[config.mk]
export PLATFORM = ihp-sg13g2
export DESIGN_NAME = pe_conf_tx
export DESIGN_NICKNAME = d
export VERILOG_FILES = /design/src/rtl/pe_conf_tx.sv
export SDC_FILE = /design/constraint.sdc
export NUM_CORES = 1
export LEC_CHECK = 0
export BUFFER_PORTS_ARGS = -buffer_cell sg13g2_buf_2
export CORE_MARGIN = 17
export CORE_UTILIZATION = 61
export DETAILED_ROUTE_END_ITERATION = 10
export GPL_TIMING_DRIVEN = 0
export PLACE_DENSITY = 0.95
export REMOVE_ABC_BUFFERS = 1
export SLEW_MARGIN = 10
export SYNTH_ARGS = -nofsm -noshare
export SYNTH_HDL_FRONTEND = slang
export SYNTH_SLANG_ARGS = --single-unit
[constraint.sdc]
create_clock -name clk -period 1.9 [get_ports clk]
set_clock_uncertainty 0.05 [all_clocks]
set_input_delay 0.19 -clock clk [delete_from_list [all_inputs] [get_ports clk]]
set_output_delay 0.19 -clock clk [all_outputs]
set_load 0.01 [all_outputs]
[src/rtl/pe_conf_tx.sv]
// rtl/pe_conf_tx.sv - PE config word serializer with start/run/abort instruction control
module pe_conf_tx #(
    parameter int PCONFDWD = 6,
    parameter int CONFWD   = 73,
    parameter int NBEAT    = (CONFWD + PCONFDWD - 1) / PCONFDWD
) (
    input  logic                clk,
    input  logic                rst,
    input  logic                conf_valid,
    input  logic [CONFWD-1:0]   conf,
    output logic                conf_ready,
    input  logic                abort,
    input  logic                stall_in,
    output logic                pconf_dval,
    output logic [PCONFDWD-1:0] pconf_data,
    output logic                pconf_last,
    input  logic                pconf_rdy,
    output logic [3:0]          inst,
    input  logic [1:0]          status,
    output logic                busy
);

    localparam int SHW = NBEAT * PCONFDWD;
    localparam int CW  = (NBEAT > 1) ? $clog2(NBEAT) : 1;

    typedef enum logic [1:0] {S_IDLE, S_SEND, S_START, S_RUN} state_t;

    state_t          state_q, state_d;
    logic [SHW-1:0]  shreg_q, shreg_d;
    logic [CW-1:0]   cnt_q, cnt_d;
    logic            dval_q, dval_d;
    logic            last_q, last_d;
    logic [3:0]      inst_q, inst_d;
    logic            busy_q, busy_d;

    logic            start_d, stall_d, ireset_d, idval_d;
    logic            conf_end_unused;

    // confEnd is deliberately ignored; the beat counter alone decides the word end
    assign conf_end_unused = status[0];

    always_comb begin
        state_d  = state_q;
        shreg_d  = shreg_q;
        cnt_d    = cnt_q;
        dval_d   = dval_q;
        last_d   = last_q;
        start_d  = 1'b0;
        stall_d  = 1'b0;
        ireset_d = 1'b0;
        idval_d  = inst_q[0];

        case (state_q)
            S_IDLE: begin
                if (abort) begin
                    ireset_d = 1'b1;
                end else if (conf_valid) begin
                    shreg_d = {{(SHW-CONFWD){1'b0}}, conf};
                    cnt_d   = '0;
                    state_d = S_SEND;
                    dval_d  = 1'b1;
                    last_d  = (NBEAT == 1);
                end
            end
            S_SEND: begin
                if (pconf_rdy) begin
                    shreg_d = shreg_q >> PCONFDWD;
                    cnt_d   = cnt_q + CW'(1);
                    last_d  = (cnt_q == CW'(NBEAT - 2));
                    if (cnt_q == CW'(NBEAT - 1)) begin
                        state_d = S_START;
                        dval_d  = 1'b0;
                        last_d  = 1'b0;
                        cnt_d   = '0;
                        start_d = 1'b1;
                    end
                end
            end
            S_START: begin
                state_d = S_RUN;
                idval_d = 1'b1;
            end
            S_RUN: begin
                if (status[1]) begin
                    state_d = S_IDLE;
                    idval_d = 1'b0;
                end else begin
                    stall_d = stall_in;
                end
            end
            default: state_d = S_IDLE;
        endcase

        // abort overrides every in-flight event, including last-beat acceptance
        if (abort && (state_q != S_IDLE)) begin
            state_d  = S_IDLE;
            shreg_d  = '0;
            cnt_d    = '0;
            dval_d   = 1'b0;
            last_d   = 1'b0;
            start_d  = 1'b0;
            stall_d  = 1'b0;
            idval_d  = 1'b0;
            ireset_d = 1'b1;
        end

        inst_d = {start_d, stall_d, ireset_d, idval_d};
        busy_d = (state_d != S_IDLE);
    end

    always_ff @(posedge clk) begin
        if (rst) begin
            state_q <= S_IDLE;
            shreg_q <= '0;
            cnt_q   <= '0;
            dval_q  <= 1'b0;
            last_q  <= 1'b0;
            inst_q  <= 4'b0010;
            busy_q  <= 1'b0;
        end else begin
            state_q <= state_d;
            shreg_q <= shreg_d;
            cnt_q   <= cnt_d;
            dval_q  <= dval_d;
            last_q  <= last_d;
            inst_q  <= inst_d;
            busy_q  <= busy_d;
        end
    end

    assign conf_ready = (state_q == S_IDLE);
    assign pconf_dval = dval_q;
    assign pconf_data = shreg_q[PCONFDWD-1:0];
    assign pconf_last = last_q;
    assign inst       = inst_q;
    assign busy       = busy_q;

endmodule

==> impl_metrics.toml, run 1 <==
[synthesis]
synth_mux_area_frac = 0.144
synthCells = 478
netlist_area_um2 = 8420
yosys.area_share.simple = 0.240
ys_warn_count = 1
syn_avg_cell_area_um2 = 17.6
synth_comb_area_leader = "simple AND/OR/NAND/NOR gates"
synthXorXnorAreaFrac = 0
synth.distinct_cells = 29
yosys_register_bits = 86
synth_compound_area_frac = 0.0327
ys_seq_area_frac = 0.500

[setup_path]
path_class = "reg2reg"
start_kind = "flop"
required_ps = 2040
worstPathMaxFanout = 8
arrival_ps = 1850
cp-end-kind = "flop"

[layout]
final_cell_mix = "142 x nor2_1, 93 x buf_2, 86 x dfrbpq_1, 86 x tiehi, 67 x mux2_1"
nets = 769
area_growth_syn_to_layout_pct = 20.7
drive_gt1_frac = 0.175
antenna_cells = 0
final_common_cell = "nor2_1"
final_util = 0.766

[sta]
rsz0062_at_grt = "false"
drv_fanout = 1
relSlewSlack = 0.896
finalMaxSlewViolations = 0
fin_crit_ps = 1710
setup_violations = 0
post-route-period-util = 0.901
fmaxAchievable_mhz = 584
worstMarginPinSlew_ps = 260
finalHoldViolCount = 0
setup_slack_ps = 188
hold_ws_ps = 16.8

[clock_network]
clk_pin_slew_ps = 40
cts_made_buffers = 17
clockBufferDepth = 2
htreeDepth = 4
cts_tree = "built"
cts_root_buf = "buf_4"
cts.sinks = 86
clk_latency_ps = 330

[floorplanning]
tap_cells = 0
die-area_um2 = 23000
chipWidth_um = 152
coreArea_um2 = 13300
die_y_um = 152
start_util = 0.634
ioPinCount = 95
row_count = 30

[detailed_routing]
vias = 3771
first_pass_iters = 4
ant_nets = 0
wl_um = 16000
wire_per_inst_um = 22.9
viasPerCell = 5.42
drt-initial-drc-count = 225
drc = 0

[worst_hold_path]
min_path_type = "in2reg"

[pwr]
clock_power_share = 0.262
power_density_nw_per_um2 = 424
p_comb_frac = 0.118
power_switching_uw = 787
irDropWorstVdd_mv = 5.34
pwr-share-seq = 0.620
intPower_uw = 3520
fin_total_pwr_uw = 4310
swShare = 0.183
leakagePower_uw = 0.257

[outcome]
failed_checks = "max-fanout violations"
status = "finished, violations left"

[placement]
hpwl_um = 12300
place_congestion = 0.548
dp_slack_ps = 243
port_buffers = 93

[grt]
grt_pass1_wl_um = 25600
antenna_found_initial = 0
overflow = 0
grt.total_usage = 0.0961
grt_max_degree = 17
grt_pass1_vias = 3890

[job]
maxCapViolCount = 0
## final timing paths
| check | startpoint | to | slack (ps) | cells after the start |
|---|---|---|---|---|
| hold / removal | status[1] | inst[2]$_SDFF_PP0_ | 20 | 4 |
| setup / recovery | state_q[0]$_SDFF_PP0_ | shreg_q[22]$_SDFFE_PP0P_ | 190 | 8 |
| hold reg to reg | pconf_last$_SDFFE_PP0P_ | pconf_last$_SDFFE_PP0P_ | 250 | 2 |
| setup reg to reg | state_q[0]$_SDFF_PP0_ | shreg_q[22]$_SDFFE_PP0P_ | 190 | 8 |
## layer usage
metal	up-vias	global-route usage	wire (um)
Metal1	2011	-	-
Metal2	1683	0.263	9180
Metal3	75	0.134	6390
Metal4	2	0.00355	392
Metal5	-	0	3
## flip-flops by register name, indices dropped and copies added, names as in the netlist
name / count
shreg_q: 73
cnt_q: 4
inst: 4
state_q: 2
busy: 1
pconf_dval: 1
pconf_last: 1
## synth_stat cells
| cell type | n | area share |
|---|---|---|
| nor2_1 | 142 | 0.12 |
| nand4_1 | 4 | 0.0052 |
| buf_1 | 8 | 0.0069 |
| a22oi_1 | 2 | 0.0026 |
| a21oi_1 | 12 | 0.013 |
| nand3_1 | 6 | 0.0065 |
| nor3_2 | 10 | 0.019 |
| or2_1 | 2 | 0.0022 |
| nand3b_1 | 1 | 0.0015 |
| o21ai_1 | 13 | 0.014 |
| nand2b_1 | 4 | 0.0043 |
| buf_16 | 1 | 0.0054 |
| tiehi | 1 | 0.00086 |
| nor3_1 | 60 | 0.065 |
| buf_2 | 13 | 0.014 |
| buf_4 | 11 | 0.019 |
| a221oi_1 | 1 | 0.0017 |
| or3_1 | 1 | 0.0015 |
| buf_8 | 11 | 0.031 |
| nand2_1 | 6 | 0.0052 |
| a21o_1 | 1 | 0.0015 |
| mux2_1 | 67 | 0.14 |
| inv_2 | 1 | 0.00086 |
| nor2b_1 | 1 | 0.0011 |
| nor2b_2 | 1 | 0.0015 |
| inv_1 | 8 | 0.0052 |
| dfrbpq_1 | 86 | 0.50 |
| and2_1 | 3 | 0.0032 |
| and3_1 | 1 | 0.0015 |
## kinds of logic after synthesis
kind of cell | Yosys count
flops | 86
mux | 67
buf+inv | 53
other cells | 1
simple gates | 242
compound gates | 29
## through the flow
| step | area (um2) | setup TNS, ps | std cells |
|---|---|---|---|
| 2_1_floorplan | 8400 | -40250 | 519 |
| 3_3_place_gp | 9240 | -124100 | 612 |
| 3_5_place_dp | 9610 | 0 | 662 |
| 5_1_grt | 10200 | 0 | 696 |
| 6_report | 10200 | 0 | 696 |
| 4_1_cts | 10200 | 0 | 696 |
## worst max-delay path, cell delays in order (launching register included)
cell,delay (ps)
dfrbpq_1,200
buf_1,140
or2_1,200
o21ai_1,250
buf_1,190
buf_1,140
buf_1,180
nor2_1,80
nor3_1,140
## final cells by class
cell class / count / area [um2]
Clock buffer: 17 / 392
Clock inverter: 10 / 54.4
Fill cell: 571 / 3110
Inverter: 9 / 50.8
Multi-Input combinational cell: 338 / 3510
Sequential cell: 86 / 4210
Tie cell: 86 / 624
Timing Repair Buffer: 150 / 1320
## what timing repair did
item,in CTS,in global routing
setup buffers,0,0
hold buffers,7,0
hold endpoints to repair,7,0
resized for setup,0,0
## power groups by stage
| stage | clock network [uW] | registers, uW | logic (uW) |
|---|---|---|---|
| 6_report | 1130 | 2670 | 509 |
| 5_1_grt | 1220 | 2680 | 566 |
| 4_1_cts | 1140 | 2670 | 501 |
| 3_5_place_dp | 0 | 2700 | 490 |
| 3_3_place_gp | 0 | 2690 | 555 |
| 2_1_floorplan | 0 | 2690 | 383 |
Power figures use the tool's default switching activity.
==> inputs of run 2 (changes only) <==
CORE_UTILIZATION = 51   (was 61)
PLACE_DENSITY = 0.86   (was 0.95)
clock period = 1.5 ns   (was 1.9 ns; I/O delays follow)
==> impl_metrics.toml, run 2 (same netlist as run 1, synthesis figures left out) <==
[outcome]
status = "finished, violations left"
failed_checks = "max-fanout violations"

[layout]
final_cell_mix = "142 x nor2_1, 108 x buf_2, 86 x dfrbpq_1, 86 x tiehi, 67 x mux2_1"
max_flop_register = "shreg_q"
multiInputGateArea_um2 = 3510
drive_gt1_frac = 0.216
largest_register_ffs = 73
final_area_um2 = 10400
final_common_cell = "nor2_1"
area_growth_syn_to_layout_pct = 23.6
nets = 777
n_fill_cell = 794
fin_cells = 704
antenna_cells = 0
seq_area_um2 = 4210

[setup_path]
r2r_end = "shreg_q[62]$_SDFFE_PP0P_"
worstPathMaxFanout = 8
start_kind = "flop"
crit_path_start = "state_q[0]$_SDFF_PP0_"
r2r_cells = 9
path_class = "reg2reg"
endpoint = "shreg_q[62]$_SDFFE_PP0P_"
required_ps = 1640
reg2reg_slack_ps = 80
arrival_ps = 1560
cp-end-kind = "flop"
r2r_start = "state_q[0]$_SDFF_PP0_"

[detailed_routing]
wl_um = 16300
dr_wl_metal3_um = 6660
viasPerCell = 5.36
drc = 0
first_pass_iters = 4
wire_per_inst_um = 23.2
wl_metal4_um = 196
ant_nets = 0
vias = 3774
metal2_length_um = 9470
drt-initial-drc-count = 263

[sta]
setup_slack_ps = 79.5
drv_fanout = 1
post-route-period-util = 0.947
worstMarginPinSlew_ps = 253
finalHoldViolCount = 0
setup_violations = 0
finalMaxSlewViolations = 0
relSlewSlack = 0.899
fmaxAchievable_mhz = 704
rsz0062_at_grt = "true"
fin_crit_ps = 1420

[placement]
place_area_um2 = 9610
post-place-cells = 663
dp_slack_ps = -333
place_congestion = 0.543
port_buffers = 93
hpwl_um = 12600

[floorplanning]
start_util = 0.527
row_count = 33
ioPinCount = 95
chipWidth_um = 163
die_y_um = 163
die-area_um2 = 26400
tap_cells = 0
coreArea_um2 = 16000

[grt]
grt_pass1_wl_um = 26200
antenna_found_initial = 0
grt_pass1_vias = 3952
overflow = 0
grt_max_degree = 17
grt.total_usage = 0.0867

[job]
maxCapViolCount = 0

[clock_network]
cts_root_buf = "buf_4"
cts.sinks = 86
clk_latency_ps = 330
cts_tree = "built"
cts_made_buffers = 17
htreeDepth = 4
clk_pin_slew_ps = 30
clockBufferDepth = 2

[worst_hold_path]
min_path_type = "in2reg"

[pwr]
leakagePower_uw = 0.412
power_density_nw_per_um2 = 528
irDropWorstVdd_mv = 5.12
## run 2: cell types whose count changed in the layout (fill, tap and decap cells not counted), sizes merged
cell	delta
buf	+3
dlygate4sd3	+5
## run 2: layout make-up
class | instances | area share
timing repair buffer | 158 | 0.150
inverter | 9 | 0.00488
clock buffer | 17 | 0.0376
sequential | 86 | 0.405
clock inverter | 10 | 0.00523
tie | 86 | 0.0600
multi-input combinational | 338 | 0.338
## run 2: critical path, cell delays in order (launching register included)
cell	delay (ps)
dfrbpq_1	200
buf_4	100
or2_2	180
o21ai_1	130
buf_4	150
buf_8	90
buf_4	110
buf_4	120
nor2_1	40
nor3_1	120
## run 2: repair_timing
action / CTS / global route
hold buffers: 12 / 0
setup buffers: 0 / 2
pin swaps: 0 / 1
gates resized for setup: 27 / 18
setup endpoints to repair: 75 / 53
hold endpoints to repair: 12 / 0
## run 2: per-layer routing
metal / vias up / track usage / part of all wire
Metal2: 1694 / 0.236 / 0.58
Metal5: - / 0 / 0
Metal3: 54 / 0.124 / 0.41
Metal4: 0 / 0 / 0.012
Metal1: 2026 / - / -
## run 2: through the flow
step                setup TNS, ps  power [uW]  utilization  hold WS, ps
finish                          0        5490        0.651         33.7
global placement          -157160        4120        0.578          226
floorplan                  -72070        3890            -          196
CTS                             0        5500        0.646         3.27
detailed placement         -10220        4040        0.601          232
global route                -27.7        5710        0.651         34.9
## run 2: worst min-delay path by stage
stage | from | end | depth (start not counted)
3_3_place_gp | shreg_q[72]$_SDFFE_PP0P_ | shreg_q[72]$_SDFFE_PP0P_ | 2
2_1_floorplan | stall_in | inst[2]$_SDFF_PP0_ | 2
3_5_place_dp | shreg_q[69]$_SDFFE_PP0P_ | shreg_q[69]$_SDFFE_PP0P_ | 2
5_1_grt | conf[59] | shreg_q[59]$_SDFFE_PP0P_ | 4
4_1_cts | abort | busy$_SDFF_PP0_ | 3
6_report | status[1] | busy$_SDFF_PP0_ | 4
## run 2: where the power goes
part	switching, uW	internal, uW
clock	598	824
sequential	56.9	3330
combinational	342	346
==> inputs of run 3 (changes only) <==
SETUP_SLACK_MARGIN = 0.3   (was not set)
==> impl_metrics.toml, run 3 (same netlist as run 1, synthesis figures left out) <==
[outcome]
status = "finished, violations left"
failed_checks = "max-fanout violations"

[setup_path]
worstPathCellList = "buf_8 > or2_2 > a21o_1 > buf_8 > buf_2 > buf_2 > nor3_1"
cp-end-kind = "flop"
cp_slowest_cell = "dfrbpq_2"
r2r_end = "shreg_q[4]$_SDFFE_PP0P_"
r2r_cells = 7
path_class = "reg2reg"
r2r_start = "state_q[0]$_SDFF_PP0_"
start_kind = "flop"
worst_path_largest_cell_delay_ps = 190
required_ps = 1650
arrival_ps = 1380
worstPathMaxFanout = 8
reg2reg_slack_ps = 280

[grt]
grt_pass1_wl_um = 27100
overflow = 0
grt_max_degree = 17
antenna_found_initial = 0
grt_pass1_vias = 4049
grt.total_usage = 0.0902

[placement]
hpwl_um = 12600
post-place-cells = 663
port_buffers = 93
place_area_um2 = 9610
place_congestion = 0.543

[layout]
multiInputGateArea_um2 = 3860
final_cell_mix = "121 x nor2_1, 104 x buf_2, 86 x tiehi, 84 x dfrbpq_1, 67 x mux2_1"
max_flop_register = "shreg_q"
nets = 794
area_growth_syn_to_layout_pct = 37.9
final_common_cell = "nor2_1"
antenna_cells = 0
final_area_um2 = 11600
largest_register_ffs = 73
fin_cells = 721
n_fill_cell = 691
seq_area_um2 = 4220
drive_gt1_frac = 0.330

[clock_network]
clk_latency_ps = 330
clockBufferDepth = 2
cts.sinks = 86
htreeDepth = 4
cts_made_buffers = 17
clk_pin_slew_ps = 30
cts_tree = "built"
cts_root_buf = "buf_4"

[sta]
rsz0062_at_grt = "true"
post-route-period-util = 0.814
setup_violations = 0
drv_fanout = 1
fin_crit_ps = 1220
relSlewSlack = 0.905
tns_ps = 0
worstMarginPinSlew_ps = 237
finalMaxSlewViolations = 0
fmaxAchievable_mhz = 819
finalHoldViolCount = 0

[pwr]
power_density_nw_per_um2 = 495
fin_total_pwr_uw = 5750
leakagePower_uw = 0.371
irDropWorstVdd_mv = 12.1

[floorplanning]
start_util = 0.527
coreArea_um2 = 16000
die-area_um2 = 26400
die_y_um = 163
tap_cells = 0
chipWidth_um = 163
ioPinCount = 95
row_count = 33

[worst_hold_path]
holdPathStages = 4
hold-path-endpoint = "busy$_SDFF_PP0_"
hold_start = "status[1]"
min_path_type = "in2reg"

[detailed_routing]
wl_um = 17700
viasPerCell = 5.36
ant_nets = 0
vias = 3861
drc = 0
wire_per_inst_um = 24.5
drt-initial-drc-count = 280
first_pass_iters = 4

[job]
maxCapViolCount = 0
[run 3: cell count changes in the layout (fill, tap and decap cells not counted), moves of 3 or more]
cell	change
buf_2	-4
nor3_2	+35
nor2_2	+21
buf_1	-8
buf_16	+11
nor2_1	-21
nor3_1	-35
buf_8	+21
buf_4	-3
[run 3: cell type report]
class	count	share of cell area
Sequential cell	86	0.363
Multi-Input combinational cell	338	0.332
Timing Repair Buffer	175	0.208
Tie cell	86	0.0537
Clock buffer	17	0.0337
Clock inverter	10	0.00469
Inverter	9	0.00437
[run 3: stage by stage]
step / hold slack, ps / setup WS (ps) / util
4_1_cts: 3.27 / 288 / 0.694
3_5_place_dp: 232 / -333 / 0.601
3_3_place_gp: 226 / -2190 / 0.578
6_report: 31.8 / 279 / 0.727
5_1_grt: 27.4 / 176 / 0.727
2_1_floorplan: 196 / -1030 / -
[run 3: critical path: cells and delay by family (launching register included)]
kind | cells | cell delay [ps]
buffers and inverters | 4 | 440
AOI/OAI and AO/OA | 1 | 150
and+or+nand+nor | 2 | 260
DFF | 1 | 190
[run 3: power by group]
group	switching [uW]	internal, uW	total (uW)
clock network	600	824	1420
registers	58.9	3330	3390
logic	421	521	942
total	1080	4670	5750
[run 3: worst max path at each step]
| stage | from | slack [ps] | cells past startpoint | endpoint |
|---|---|---|---|---|
| 6_report | state_q[0]$_SDFF_PP0_ | 280 | 7 | shreg_q[4]$_SDFFE_PP0P_ |
| 5_1_grt | state_q[0]$_SDFF_PP0_ | 180 | 10 | shreg_q[66]$_SDFFE_PP0P_ |
| 4_1_cts | state_q[0]$_SDFF_PP0_ | 290 | 9 | shreg_q[62]$_SDFFE_PP0P_ |
| 3_5_place_dp | state_q[0]$_SDFF_PP0_ | -330 | 9 | shreg_q[62]$_SDFFE_PP0P_ |
| 3_3_place_gp | state_q[0]$_SDFF_PP0_ | -2190 | 4 | pconf_last$_SDFFE_PP0P_ |
| 2_1_floorplan | state_q[0]$_SDFF_PP0_ | -1030 | 4 | pconf_last$_SDFFE_PP0P_ |
[run 3: timing repair]
item,4_1_cts,5_1_grt
hold buffers,12,0
setup buffers,14,5
hold endpoints to repair,12,0
resized for setup,130,62
pin swaps,16,22
endpoints found under the setup margin,83,77
[run 3: layer usage]
metal	global-route usage	wire (um)
Metal3	0.126	6890
Metal5	0	0
Metal2	0.249	10600
Metal4	0	213
